--- config.mk ---
export PLATFORM = ihp-sg13g2
export DESIGN_NAME = display_scheduler
export DESIGN_NICKNAME = d
export VERILOG_FILES = /design/src/rtl/display_scheduler.sv
export SDC_FILE = /design/constraint.sdc
export NUM_CORES = 1
export LEC_CHECK = 0
export BUFFER_PORTS_ARGS = -buffer_cell sg13g2_buf_4
export CAP_MARGIN = 10
export CORE_ASPECT_RATIO = 1.25
export CORE_MARGIN = 20
export CORE_UTILIZATION = 45
export CTS_CLUSTER_DIAMETER = 150
export CTS_CLUSTER_SIZE = 7
export DETAILED_ROUTE_END_ITERATION = 8
export PLACE_DENSITY = 0.68
export SYNTH_ARGS = -nofsm -noshare
export SYNTH_HDL_FRONTEND = slang
export SYNTH_SLANG_ARGS = --single-unit
export TNS_END_PERCENT = 100
--- constraint.sdc ---
create_clock -name clk -period 1.18 [get_ports clk]
set_input_delay 0.118 -clock clk [delete_from_list [all_inputs] [get_ports clk]]
set_output_delay 0.118 -clock clk [all_outputs]
set_load 0.02 [all_outputs]
--- src/rtl/display_scheduler.sv ---
// Time-multiplexing scheduler for a shared seven-segment decoder: one digit slot at a time,
// with blanking dead-time before each slot and frame-atomic digit value updates.
module display_scheduler #(
    parameter int NDIG  = 2,
    parameter int DWELL = 12000,
    parameter int BLANK = 240
) (
    input  logic              clk,
    input  logic              reset,
    input  logic [4*NDIG-1:0] digits_in,
    input  logic              load,
    input  logic [NDIG-1:0]   digit_en,
    output logic [3:0]        hex,
    output logic [NDIG-1:0]   t,
    output logic              frame_start,
    output logic              dbg_state
);

    localparam int MAXC = (DWELL > BLANK) ? DWELL : BLANK;
    localparam int CW   = $clog2(MAXC);
    localparam int IW   = $clog2(NDIG);
    localparam logic [CW-1:0] BLANK_LAST = CW'(BLANK - 1);
    localparam logic [CW-1:0] DWELL_LAST = CW'(DWELL - 1);
    localparam logic [IW-1:0] IDX_LAST   = IW'(NDIG - 1);

    typedef enum logic {ST_BLANK, ST_DRIVE} state_t;

    state_t              state_q;
    logic [CW-1:0]       cnt_q;
    logic [IW-1:0]       idx_q;
    logic [IW-1:0]       idx_d;
    logic [4*NDIG-1:0]   staging_q;
    logic [4*NDIG-1:0]   shadow_q;
    logic                pending_q;
    logic [3:0]          hex_q;
    logic [3:0]          nib_d;
    logic [NDIG-1:0]     t_q;
    logic [NDIG-1:0]     sel_d;
    logic                fs_q;
    logic                drive_end;
    logic                wrap;

    // load is a plain single-cycle strobe: no ready/ack, every pulse is taken.
    always_comb begin
        nib_d = '0;
        sel_d = '0;
        for (int i = 0; i < NDIG; i++) begin
            if (idx_q == IW'(i)) begin
                nib_d    = shadow_q[i*4 +: 4];
                sel_d[i] = digit_en[i];
            end
        end
        idx_d = (idx_q == IDX_LAST) ? '0 : idx_q + IW'(1);
    end

    assign drive_end = (state_q == ST_DRIVE) && (cnt_q == DWELL_LAST);
    assign wrap      = drive_end && (idx_q == IDX_LAST);

    always_ff @(posedge clk) begin
        if (reset) begin
            state_q   <= ST_BLANK;
            cnt_q     <= '0;
            idx_q     <= '0;
            staging_q <= '0;
            shadow_q  <= '0;
            pending_q <= 1'b0;
            hex_q     <= '0;
            t_q       <= '0;
            fs_q      <= 1'b0;
        end else begin
            fs_q <= 1'b0;
            case (state_q)
                ST_BLANK: begin
                    hex_q <= nib_d;
                    if (cnt_q == BLANK_LAST) begin
                        cnt_q   <= '0;
                        state_q <= ST_DRIVE;
                        t_q     <= sel_d;
                    end else begin
                        cnt_q <= cnt_q + CW'(1);
                    end
                end
                ST_DRIVE: begin
                    if (drive_end) begin
                        cnt_q   <= '0;
                        t_q     <= '0;
                        state_q <= ST_BLANK;
                        idx_q   <= idx_d;
                        fs_q    <= (idx_q == IDX_LAST);
                    end else begin
                        cnt_q <= cnt_q + CW'(1);
                    end
                end
                default: state_q <= ST_BLANK;
            endcase

            // A load landing on the wrap edge goes straight to the shadow copy.
            if (wrap) begin
                pending_q <= 1'b0;
                if (load) begin
                    shadow_q <= digits_in;
                end else if (pending_q) begin
                    shadow_q <= staging_q;
                end
            end else if (load) begin
                staging_q <= digits_in;
                pending_q <= 1'b1;
            end
        end
    end

    assign hex         = hex_q;
    assign t           = t_q;
    assign frame_start = fs_q;
    assign dbg_state   = (state_q == ST_DRIVE);

endmodule

--- ihp-sg13g2_excerpts/config.mk ---
# From ihp-sg13g2/config.mk (excerpt)
# The design's config.mk overrides what is set with ?=.
export DONT_USE_CELLS += \
sg13g2_lgcp_1 \
sg13g2_sighold \
sg13g2_slgcp_1 \
sg13g2_dfrbp_2
export IO_PLACER_V ?= Metal2
export IO_PLACER_H ?= Metal3
export CORE_MARGIN ?= 17.5
export PLACE_DENSITY ?= 0.65
export MIN_ROUTING_LAYER    ?= Metal2
export MAX_ROUTING_LAYER    ?= Metal5
--- ihp-sg13g2_excerpts/tech.lef ---
# From ihp-sg13g2/lef/sg13g2_tech.lef (excerpt)
LAYER Metal1
  TYPE ROUTING ;
  DIRECTION HORIZONTAL ;
  PITCH 0.42 ;
  WIDTH 0.16 ;
END Metal1
LAYER Metal2
  TYPE ROUTING ;
  DIRECTION VERTICAL ;
  PITCH 0.48 ;
  WIDTH 0.20 ;
END Metal2
LAYER Metal3
  TYPE ROUTING ;
  DIRECTION HORIZONTAL ;
  PITCH 0.42 ;
  WIDTH 0.20 ;
END Metal3
LAYER Metal4
  TYPE ROUTING ;
  DIRECTION VERTICAL ;
  PITCH 0.48 ;
  WIDTH 0.20 ;
END Metal4
LAYER Metal5
  TYPE ROUTING ;
  DIRECTION HORIZONTAL ;
  PITCH 0.42 ;
  WIDTH 0.20 ;
END Metal5
# From ihp-sg13g2/lef/sg13g2_stdcell.lef (excerpt)
SITE CoreSite
  CLASS CORE ;
  SIZE 0.48 BY 3.78 ;
END CoreSite
--- ihp-sg13g2_excerpts/setRC.tcl ---
# From ihp-sg13g2/setRC.tcl (excerpt)
# kohm/um and pF/um, for estimates until the routed wires are extracted.
set_layer_rc -layer Metal2 -resistance 2.53519E-03 -capacitance 1.69121E-04
set_layer_rc -layer Metal3 -resistance 1.54329E-03 -capacitance 1.82832E-04
set_layer_rc -layer Metal4 -resistance 6.31424E-04 -capacitance 1.66454E-04
set_layer_rc -layer Metal5 -resistance 6.84051E-04 -capacitance 8.57431E-05
set_wire_rc -signal -resistance 2.07259E-03 -capacitance 1.73072E-04
set_wire_rc -clock -resistance 2.48603E-03 -capacitance 1.44812E-04
--- ihp-sg13g2_excerpts/cells.lib ---
/* Parts of the Liberty data used for synthesis and timing (excerpt, values as in the source).
   Cells: for some kinds of gate, the type with the most total area after synthesis of the first
   run. It also covers part of the worst setup path after synthesis of the first run. Some of that
   path's arcs have their delay table, with only the index points near the path's slews and loads.
   Of an arc's conditions, only those that set its delay on the path are kept. Everything else is
   left out. */
/* ihp-sg13g2/lib/sg13g2_stdcell_typ_1p20V_25C.lib */
library (sg13g2_stdcell_typ_1p20V_25C) {
  delay_model : table_lookup;
  capacitive_load_unit (1,pf);
  leakage_power_unit : "1pW";
  time_unit : "1ns";
  voltage_unit : "1V";
  nom_temperature : 25;
  nom_voltage : 1.2;
  operating_conditions (sg13g2_stdcell_typ_1p20V_25C) {
    process : 1;
    temperature : 25;
    voltage : 1.2;
  }
  lu_table_template (TIMING_DELAY_7x7ds1) {
    variable_1 : input_net_transition;
    variable_2 : total_output_net_capacitance;
  }
  cell (sg13g2_and4_1) {
    area : 14.5152;
    pin (X) {
      direction : "output";
      function : "(A*B*C*D)";
      max_capacitance : 0.3;
      timing () {
        related_pin : "B";
        timing_sense : positive_unate;
        timing_type : combinational;
        cell_rise (TIMING_DELAY_7x7ds1) {
          index_1 ("0.0186, 0.0966");
          index_2 ("0.001, 0.0234, 0.039");
          values ( \
            "0.127583, 0.210797, 0.255763", \
            "0.157046, 0.240545, 0.285983" \
          );
        }
      }
    }
    pin (A) {
      direction : "input";
      capacitance : 0.00236977;
    }
    pin (B) {
      direction : "input";
      capacitance : 0.00249579;
    }
    pin (C) {
      direction : "input";
      capacitance : 0.00249119;
    }
    pin (D) {
      direction : "input";
      capacitance : 0.00249915;
    }
  }
  cell (sg13g2_buf_1) {
    area : 7.2576;
    cell_leakage_power : 110.317;
    pin (X) {
      direction : "output";
      function : "A";
      max_capacitance : 0.3;
    }
    pin (A) {
      direction : "input";
      capacitance : 0.00226339;
    }
  }
  cell (sg13g2_buf_4) {
    area : 14.5152;
    pin (X) {
      direction : "output";
      function : "A";
      max_capacitance : 1.2;
      timing () {
        related_pin : "A";
        timing_sense : positive_unate;
        timing_type : combinational;
        cell_fall (TIMING_DELAY_7x7ds1) {
          index_1 ("0.0186, 0.0966");
          index_2 ("0.001, 0.0936");
          values ( \
            "0.0624446, 0.126646", \
            "0.0998451, 0.165055" \
          );
        }
      }
    }
    pin (A) {
      direction : "input";
      capacitance : 0.00370215;
    }
  }
  cell (sg13g2_dfrbpq_1) {
    area : 48.9888;
    cell_leakage_power : 510.516;
    pin (Q) {
      direction : "output";
      function : "IQ";
      max_capacitance : 0.3;
      timing () {
        related_pin : "CLK";
        timing_sense : non_unate;
        timing_type : rising_edge;
        cell_rise (TIMING_DELAY_7x7ds1) {
          index_1 ("0.0186, 0.0966");
          index_2 ("0.001, 0.0234, 0.039");
          values ( \
            "0.156312, 0.221556, 0.264872", \
            "0.193883, 0.259702, 0.303134" \
          );
        }
      }
    }
    pin (CLK) {
      direction : "input";
      capacitance : 0.00276968;
    }
    pin (D) {
      direction : "input";
      capacitance : 0.00141962;
    }
    pin (RESET_B) {
      direction : "input";
      capacitance : 0.00508666;
    }
    ff (IQ,IQN) {
      clear : "RESET_B'";
      clocked_on : "CLK";
      next_state : "D";
    }
  }
  cell (sg13g2_mux2_1) {
    area : 18.144;
    cell_leakage_power : 246.339;
    pin (X) {
      direction : "output";
      function : "(!S*A0)+(S*A1)";
      max_capacitance : 0.3;
      timing () {
        related_pin : "S";
        timing_sense : negative_unate;
        timing_type : combinational;
        when : "(A0 * !A1)";
        cell_rise (TIMING_DELAY_7x7ds1) {
          index_1 ("0.0186, 0.0966, 0.174");
          index_2 ("0.001, 0.0234, 0.039");
          values ( \
            "0.115562, 0.184804, 0.228487", \
            "0.148863, 0.218209, 0.261906", \
            "0.169573, 0.238893, 0.282511" \
          );
        }
      }
    }
    pin (A0) {
      direction : "input";
      capacitance : 0.00278055;
    }
    pin (A1) {
      direction : "input";
      capacitance : 0.00288461;
    }
    pin (S) {
      direction : "input";
      capacitance : 0.00505031;
    }
  }
  cell (sg13g2_nand4_1) {
    area : 10.8864;
    cell_leakage_power : 91.5718;
    pin (Y) {
      direction : "output";
      function : "!(A*B*C*D)";
      max_capacitance : 0.3;
      timing () {
        related_pin : "C";
        timing_sense : negative_unate;
        timing_type : combinational;
        cell_fall (TIMING_DELAY_7x7ds1) {
          index_1 ("0.0186, 0.0966");
          index_2 ("0.001, 0.0234");
          values ( \
            "0.0791897, 0.257114", \
            "0.10484, 0.287102" \
          );
        }
      }
    }
    pin (A) {
      direction : "input";
      capacitance : 0.00287103;
    }
    pin (B) {
      direction : "input";
      capacitance : 0.00301034;
    }
    pin (C) {
      direction : "input";
      capacitance : 0.00302907;
    }
    pin (D) {
      direction : "input";
      capacitance : 0.00299934;
    }
  }
  cell (sg13g2_nor2b_1) {
    area : 9.072;
    cell_leakage_power : 130.258;
    pin (Y) {
      direction : "output";
      function : "!(A+!B_N)";
      max_capacitance : 0.3;
    }
    pin (A) {
      direction : "input";
      capacitance : 0.00292348;
    }
    pin (B_N) {
      direction : "input";
      capacitance : 0.00226593;
    }
  }
  cell (sg13g2_or4_1) {
    area : 14.5152;
    pin (X) {
      direction : "output";
      function : "(A+B+C+D)";
      max_capacitance : 0.3;
      timing () {
        related_pin : "C";
        timing_sense : positive_unate;
        timing_type : combinational;
        cell_fall (TIMING_DELAY_7x7ds1) {
          index_1 ("0.0966, 0.174, 0.3294");
          index_2 ("0.001, 0.0234");
          values ( \
            "0.191865, 0.279143", \
            "0.213231, 0.301363", \
            "0.247228, 0.338341" \
          );
        }
      }
    }
    pin (A) {
      direction : "input";
      capacitance : 0.00258785;
    }
    pin (B) {
      direction : "input";
      capacitance : 0.00249715;
    }
    pin (C) {
      direction : "input";
      capacitance : 0.00246439;
    }
    pin (D) {
      direction : "input";
      capacitance : 0.00238229;
    }
  }
}
# == After elaboration in Yosys (flattened, before gate mapping) ==
# Index checks and enable logic that the tools add are counted.
# totals
reg_bits,40
in_bits,13
output_inout_bits,8
wordCells,42
# classes
addsub,2
eq_ne,4
n_mux,15
bitwise_logic,3
n_reduce_logical,9
# op_table
operator,n
14-bit 2-to-1 mux,2
14-bit case mux with 2 select lines,1
8-bit 2-to-1 mux,2
"14-bit by 1-bit adder with 14-bit output, second input constant",1
"14-bit equality test, second input constant",1
"14-bit by 8-bit equality test with 1-bit output, second input constant",1
2-bit AND reduction,4
1-bit 2-to-1 mux,5
2-bit 2-to-1 mux,2
4-bit 2-to-1 mux,1
2-bit case mux with 2 select lines,1
1-bit NOT,3
3-bit OR reduction,1
1-bit logical AND,2
"2-bit by 1-bit inequality test with 1-bit output, second input constant",1
"2-bit inequality test, second input constant",1
1-bit case mux with 2 select lines,1
2-bit nonzero test,1
2-bit OR reduction,1
"1-bit adder, second input constant",1

# == Depth between registers and ports, before layout ==
# Gate-level depths: netlist of the first run.
# logic_depth
word_depth,5
ltp_mapped,6
depth_no_buf,4

# == Least setup slack after synthesis of the first run ==
# No wires, ideal clock.
# synth_timing
path_type,reg-to-reg
start,reg cnt_q[1]
end,reg shadow_q[0]
setup_ns,0.118
t_arrival_ns,1.020
required_time_ns,1.062
path_slack_ns,0.042
stages_incl_launch_ff,7
n_path_buf,2
synth_period_minus_slack_ns,1.138
cell_sequence,dfrbpq_1 > and4_1 > buf_1 > nand4_1 > or4_1 > buf_4 > mux2_1
# synth_between
elab_chain_cells,4
# synth_lines
item,line_no,rtl
start: declaration,29,logic [CW-1:0] cnt_q;
start signal: assignment,80,cnt_q <= cnt_q + CW'(1);
start signal: assignment,91,cnt_q <= cnt_q + CW'(1);
14-bit equality test,56,assign drive_end = (state_q == ST_DRIVE) && (cnt_q == DWELL_LAST);
1-bit logical AND,56,
1-bit logical AND,57,assign wrap = drive_end && (idx_q == IDX_LAST);
2-bit AND reduction (no line),-,
end signal: assignment,101,shadow_q <= digits_in;
end signal: assignment,103,shadow_q <= staging_q;
end: declaration,33,logic [4*NDIG-1:0] shadow_q;
# Every way passes these cells.
# A chain may end at the register's enable or synchronous reset.

# == Worst setup path in the final report of the first run ==
# layout_timing
start,reg cnt_q[2]
end,reg cnt_q[13]
# layout_between
elab_chain_cells,4
word_cells_on_any_way,7
cone_classes,add/sub (1); eq/ne (2); mux (3); reduce/logical (1)
# layout_lines
item,line_no,rtl
branches (longest 3 deep; another with 14-bit by 1-bit adder with 14-bit output),-,
14-bit case mux with 2 select lines *,72,case (state_q)
# Mark *: on every way between the ends.

# == The excerpt's cells in the synthesized netlist of the first run ==
# synth_cell_usage
cell_type,n,total_area_um2
dfrbpq_1,40,1959.6
mux2_1,14,254.0
nor2b_1,26,235.9
nand4_1,16,174.2
buf_1,21,152.4
and4_1,4,58.1
or4_1,3,43.5
buf_4,1,14.5
other types (18),136,1300.6
total,261,4192.7

# == Cell delays on the worst setup path before layout of the first run ==
# No wires, ideal clock.
# synth_path_start
path_type,reg-to-reg
launch_clk_at_ns,0.0000
# synth_arcs
cell_type,arc,edge_in_out,input_transition_ns,fanout,output_load_pF,arc_delay_ns
dfrbpq_1,CLK->Q,rise->rise,0.0000,4,0.0138,0.1847
and4_1,B->X,rise->rise,0.0665,1,0.0023,0.1505
buf_1,A->X,rise->rise,0.0367,5,0.0137,0.0946
nand4_1,C->Y,rise->fall,0.0655,3,0.0075,0.1469
or4_1,C->X,fall->fall,0.1374,1,0.0036,0.2131
buf_4,A->X,fall->fall,0.0447,8,0.0400,0.1022
mux2_1,S->X,fall->rise,0.0454,1,0.0014,0.1283
# synth_capture
t_arrival_ns,1.0203
required_time_ns,1.0619
path_slack_ns,0.0416

==> results.md, run 1 <==
* Netlist cell types at 26
* Setup Skew at 0.00567 ns
* Worst vdd ir at 0.00475 V
* Std cell rows at 27
* Routed wire length at 7.94 mm
* Congestion Overflow GR at 0
* WL per Instance at ~22 um
* Root Buffer: buf_4
* Setup Total Neg Slack at 0 ns
* Worst setup margin at 0.0378 ns
* Pwr/cell area at 495 nW/um^2
* Share of layout cells above drive strength 1 at 0.151
* Hold buffer count at CTS at 0
* CTS tree: done
* Final worst-path cycle share at 0.968
* Top Ports at 21
* Post-route insts no fill at 364
* Initial antenna violation count at 0
* First drt pass iteration count at 4
* Hold depth at 4
* Slew @ Worst Pin at between 0.2 and 0.3 ns
* CP max FO at 7
* Post-DRT Antenna Nets at 0
* Cells after Synth at 261
* Synthesized area per cell at 16.1 um^2
* Nets at 379
* Synth warnings at 1
* Worst-Skew Late Latency at 0.22 ns
* Die width at around 130 um
* Max Clk Rate at between 800 and 900 MHz
* H-Tree Depth at 3
* Sequential share of the synthesized area at 0.467
* Max-Cap Viols at 0
* Synth top cells by count: dfrbpq_1 (40), nor2b_1 (26), nor2_1 (24)
* Yosys top cell area share at 0.467
* Vias at 2125
* RSZ-0062 raised after global routing: yes
* CP endpoint kind: flop
* Largest net degree at the start of global routing at 9
* HPWL after DPL at 5.91 mm
* Clock slew at reported path FFs at 0.04 ns
* Slew headroom at 0.894
* First-pass GRT wire length at 12.4 mm
* CP startpoint kind: flop
* Max Root-Sink Buffers at 2
* Fin util at 0.602
* Layout area overhead at 26.0%
* Static leakage at between 200 and 250 nW
* GRT Resource Usage Total at 0.0600
* Core ar. at 8770 um^2
* Area contributors post-synth: dfrbpq_1 (47%), mux2_1 (6.1%), nor2b_1 (5.6%)
* Vias/cell at 5.84
* # setup viols final at 0
* Seq cells post-synth at 40
* Final Hold Fails at 0
* Worst-case reg-to-reg path depth at 7
* Worst slack, placed at -0.00499 ns
* Placed insts at 348
* Mapped Area at about 4200 um^2
* CTS buffer count at 9
* Gpl congestion at approximately 0.49
* Vias in the first global route at 2049
* Outcome: complete, no violations
* Chip height at around 150 um
* Initial core utilization at 0.478
* Total Power at 2.62 mW
* Ant diodes at 0
* Most common cell in the netlist: dfrbpq_1
* Worst path arrival time at 1.24 ns
* Die area at around 19000 um^2
* Worst path required time at approximately 1.3 ns
* Post-layout min period at roughly 1.1 ns
* Iteration-0 DRC Markers at 97
* CTS sink cnt at 40
* Area leader, netlist: dfrbpq_1
* Min-Delay Path Class: in -> reg
* Drc violations at 0
* Setup Crit Path Kind: reg -> reg
* Main synth FF type: dfrbpq_1
* Tap cells at 0
* Max-fanout violation count at 0
* Max Transition Viols Final at 0
* Port bufs at 20
[state kept, by name, summed over array words and instances, names as in the netlist]
signal       cells
staging_q        8
dbg_state        1
hex              4
shadow_q         8
pending_q        1
frame_start      1
t                2
cnt_q           14
idx_q            1
[final cells by class]
type / count / area (um^2)
sequential: 40 / 1970
multi-input combinational: 193 / 2080
inverter: 4 / 21.8
timing repair buffer: 78 / 789
fill: 496 / 3490
clock buffer: 9 / 131
tie: 40 / 290
[through the flow]
step	hold WS, ns	instance area [um^2]
after floorplan	0.281	4480
after global placement	0.322	5000
after detailed placement	0.331	5000
after CTS	0.142	5130
after global routing	0.136	5280
final	0.152	5280
[critical path, stage by stage, from the launching register on]
cell	delay (ns)
dfrbpq_2	0.20
and4_1	0.20
buf_2	0.11
buf_8	0.08
buf_8	0.07
nand4_1	0.11
xor2_1	0.15
nor3_2	0.10
[cells by family (layout without fill, tap and decap cells)]
| family | Yosys count | after routing | share of synthesized area |
|---|---|---|---|
| and+or+nand+nor | 134 | 134 | 0.305 |
| DFF | 40 | 40 | 0.467 |
| AOI/OAI and AO/OA | 32 | 32 | 0.0731 |
| buffers and inverters | 27 | 91 | 0.0472 |
| muxes | 14 | 14 | 0.0606 |
| xor gates and xnor gates | 13 | 13 | 0.0450 |
| other | 1 | 40 | 0.00173 |
[report_power, final]
part | internal (mW) | switching (mW) | total [mW]
clock network | 0.280 | 0.299 | 0.579
logic | 0.0682 | 0.0861 | 0.154
registers | 1.87 | 0.0109 | 1.88
total | 2.22 | 0.396 | 2.62
[repair_timing]
item                                    4_1_cts  5_1_grt
resized for setup                             1       18
pin swaps                                     1        7
endpoints found under the setup margin        8       27
setup buffers                                 0        7
[cell usage in the layout, fill, tap and decap left out, drive strengths merged]
cell and n:
xnor2 3, tiehi 40, nand2 5, and2 14
nor4 7, nor2b 26, nand4 16, xor2 10
and3 10, and4 4, buf 87, nor3 5
or2 1, a21oi 9, or4 3, nand2b 5
o21ai 14, dfrbpq 40, nor2 24, mux2 14
inv 4, a22oi 9, nand3 14
[layer usage]
layer,track usage,routed length [um]
Metal5,0,37
Metal4,0.00228,335
Metal3,0.0837,3110
Metal2,0.165,4450
[worst paths after layout]
kind	slack, ns	endpoint	start
worst min register to register	0.33	cnt_q[1]$_SDFF_PP0_	cnt_q[1]$_SDFF_PP0_
worst min-delay path	0.15	t[1]$_SDFFE_PP0P_	digit_en[1]
worst max-delay path	0.04	cnt_q[13]$_SDFF_PP0_	cnt_q[2]$_SDFF_PP0_
worst max register to register	0.04	cnt_q[13]$_SDFF_PP0_	cnt_q[2]$_SDFF_PP0_
Power figures use the tool's default switching activity.
==> run 2, diff against run 1 <==
--- a/config.mk
+++ b/config.mk
@@ -5,7 +5,7 @@
 export SDC_FILE = /design/constraint.sdc
 export NUM_CORES = 1
 export LEC_CHECK = 0
-export BUFFER_PORTS_ARGS = -buffer_cell sg13g2_buf_4
+export BUFFER_PORTS_ARGS = -buffer_cell sg13g2_buf_2
 export CAP_MARGIN = 10
 export CORE_ASPECT_RATIO = 1.25
 export CORE_MARGIN = 20
@@ -13,6 +13,7 @@
 export CTS_CLUSTER_DIAMETER = 150
 export CTS_CLUSTER_SIZE = 7
 export DETAILED_ROUTE_END_ITERATION = 8
+export HOLD_SLACK_MARGIN = 0.08
 export PLACE_DENSITY = 0.68
 export SYNTH_ARGS = -nofsm -noshare
 export SYNTH_HDL_FRONTEND = slang
==> run 2 against run 1 <==
  * Sequential power barely moved
  * Critical path type unchanged
  * Fmax decreased by 0.14%
  * Setup slack got worse by 0.0016 ns
  * Total power decreased by 0.76%
  * Via count shrank 3.1%
  * Combinational power down 5%
  * Critical endpoint is now shadow_q[3]$_SDFFE_PP0P_
  * First-iteration DRC count is 51% higher
  * Final cell count down 2.2%
  * Routed wire length fell by 6.1%
  * Highest routed layer is now Metal4
  * Worst hold slack better by 0.0030 ns
==> results.md, run 2 (same netlist as run 1, synthesis figures left out) <==
* Largest net degree at the start of global routing at 9 (unchanged)
* Die width at 126 um (unchanged)
* Vias at 2060 (was 2125)
* Critical path startpoint: cnt_q[1]$_SDFF_PP0_ (was cnt_q[2]$_SDFF_PP0_)
* Post-route insts no fill at 356 (was 364)
* Max Root-Sink Buffers at 2 (unchanged)
* Post-DRT Antenna Nets at 0 (unchanged)
* Hold wc startpoint: digit_en[0] (was digit_en[1])
* Iteration-0 DRC Markers at 146 (was 97)
* Vias in the first global route at 2077 (was 2049)
* H-Tree Depth at 3 (unchanged)
* Seq. cell area at 1970 um^2 (about the same)
* Int Pwr at 2.21 mW (was 2.22 mW)
* Congestion Overflow GR at 0 (unchanged)
* Drc violations at 0 (unchanged)
* First drt pass iteration count at 4 (unchanged)
* Core ar. at 8770 um^2 (unchanged)
* Number of flip-flops under the largest register name at 14 (unchanged)
* Biggest regs: cnt_q: 14 flops, shadow_q: 8 flops, staging_q: 8 flops (unchanged)
* Worst slack, placed at -0.0321 ns (was -0.00499 ns)
* Clk pwr share at 0.218 (was 0.221)
* Max-Cap Viols at 0 (unchanged)
* Share of layout cells above drive strength 1 at 0.143 (was 0.151)
* Fin util at 0.577 (was 0.602)
* Launch point of the worst reg-to-reg path: cnt_q[1]$_SDFF_PP0_ (was cnt_q[2]$_SDFF_PP0_)
* Vias/cell at 5.79 (was 5.84)
* Static leakage at 254 nW (was 240 nW)
* Max Transition Viols Final at 0 (unchanged)
* Final worst-path cycle share at 0.969 (was 0.968)
* Root Buffer: buf_4 (unchanged)
* Post-layout min period at 1.14 ns (about the same)
* Pwr/cell area at 513 nW/um^2 (was 495 nW/um^2)
* Std cell rows at 27 (unchanged)
* Reg with most FFs: cnt_q (unchanged)
* Setup Skew at 0.00591 ns (was 0.00567 ns)
* Worst setup margin at 0.0363 ns (was 0.0378 ns)
* Final Hold Fails at 0 (unchanged)
* Worst vdd ir at 0.00235 V (was 0.00475 V)
* Slew @ Worst Pin at 0.295 ns (was 0.265 ns)
* # setup viols final at 0 (unchanged)
* Clock slew at reported path FFs at 0.04 ns (about the same)
* CP startpoint kind: flop (unchanged)
* Hold buffer count at CTS at 0 (unchanged)
* WL Metal3 at 3.01 mm (was 3.11 mm)
* Port bufs at 20 (unchanged)
* CTS tree: done (unchanged)
* Worst-Skew Late Latency at 0.23 ns (was 0.22 ns)
* Routed wire length at 7.45 mm (was 7.94 mm)
* WL Metal2 at 4.01 mm (was 4.45 mm)
* Setup Crit Path Kind: reg -> reg (unchanged)
* Ant diodes at 0 (unchanged)
* Worst hold margin at 0.155 ns (was 0.152 ns)
* CTS sink cnt at 40 (unchanged)
* Fillers at 487 (was 496)
* First-pass GRT wire length at 12.1 mm (was 12.4 mm)
* Sw Share at 0.148 (was 0.152)
* Worst path arrival time at 1.25 ns (was 1.24 ns)
* CP max FO at 8 (was 7)
* Sequential Power Share at 0.725 (was 0.720)
* Gpl congestion at 0.489 (was 0.487)
* Nets at 371 (was 379)
* HPWL after DPL at 5.78 mm (was 5.91 mm)
* GRT Resource Usage Total at 0.0587 (was 0.0600)
* Placed insts at 344 (was 348)
* WL per Instance at 20.9 um (was 21.8 um)
* Initial core utilization at 0.478 (unchanged)
* Combinational Power Share at 0.057 (was 0.059)
* Top Ports at 21 (unchanged)
* Area of the multi-input gates at 2050 um^2 (was 2080 um^2)
* Setup Total Neg Slack at 0 ns (unchanged)
* Chip height at 148 um (unchanged)
* Initial antenna violation count at 0 (unchanged)
* Layout area overhead at 20.6% (was 26.0%)
* RSZ-0062 raised after global routing: yes (unchanged)
* Slew headroom at 0.882 (was 0.894)
* Commonest non-fill, non-tap cells in the layout: tiehi (40), buf_1 (39), dfrbpq_1 (36) (was buf_1 (45), tiehi (40), dfrbpq_1 (35))
* Min-Delay Path Class: in -> reg (unchanged)
* Outcome: complete, no violations (unchanged)
* Worst path required time at 1.29 ns (was 1.27 ns)
* Max-fanout violation count at 0 (unchanged)
* Max Clk Rate at 874 MHz (was 876 MHz)
* Die area at 18700 um^2 (unchanged)
* CP endpoint kind: flop (unchanged)
* Most common cell after layout, fill and taps aside: tiehi (was buf_1)
* Sw Pwr at 0.384 mW (was 0.396 mW)
* CTS buffer count at 9 (unchanged)
* Tap cells at 0 (unchanged)
* DR WL Metal4 at 429 um (was 335 um)
[run 2: area by class of cell]
| cell class | count | share of cell area |
|---|---|---|
| timing repair buffer | 70 | 0.118 |
| clock buffer | 9 | 0.0258 |
| inverter | 4 | 0.00430 |
| tie | 40 | 0.0574 |
| multi-input combinational | 193 | 0.405 |
| sequential | 40 | 0.389 |
[run 2: power by group through the flow]
stage,Clock (mW),Sequential (mW),Combinational [mW]
6_report,0.566,1.88,0.147
5_1_grt,0.651,1.88,0.166
4_1_cts,0.595,1.88,0.145
3_5_place_dp,0,1.90,0.144
3_3_place_gp,0,1.90,0.142
2_1_floorplan,0,1.90,0.0970
[run 2: through the flow]
stage | instance area (um^2) | total power, mW
5_1_grt | 5060 | 2.70
6_report | 5060 | 2.60
3_3_place_gp | 4840 | 2.04
3_5_place_dp | 4840 | 2.05
2_1_floorplan | 4480 | 2.00
4_1_cts | 5000 | 2.62
[run 2: critical path: stages (launching register included)]
cell and delay [ns]:
dfrbpq_2 0.20, and4_2 0.20, nand4_1 0.16, or4_1 0.23, buf_8 0.10, mux2_1 0.13
[run 2: repair_timing]
action / CTS / global route
setup endpoints to repair: 20 / 27
setup buffers: 2 / 1
cloned: 0 / 0
resized for setup: 6 / 13
pin swaps: 4 / 2
hold endpoints to repair: 0 / 0
[run 2: path summary, 6_finish.rpt]
kind / depth (start not counted) / endpoint / slack (ns)
hold / removal: 4 / t[0]$_SDFFE_PP0P_ / 0.15
setup reg to reg: 5 / shadow_q[3]$_SDFFE_PP0P_ / 0.04
setup / recovery: 5 / shadow_q[3]$_SDFFE_PP0P_ / 0.04
hold reg to reg: 2 / cnt_q[1]$_SDFF_PP0_ / 0.33
[run 2: routing by layer]
layer,vias up,track usage,share of wire
Metal3,63,0.0850,0.40
Metal5,-,0,0
Metal2,899,0.157,0.54
Metal1,1098,-,-
Metal4,0,0.00253,0.058
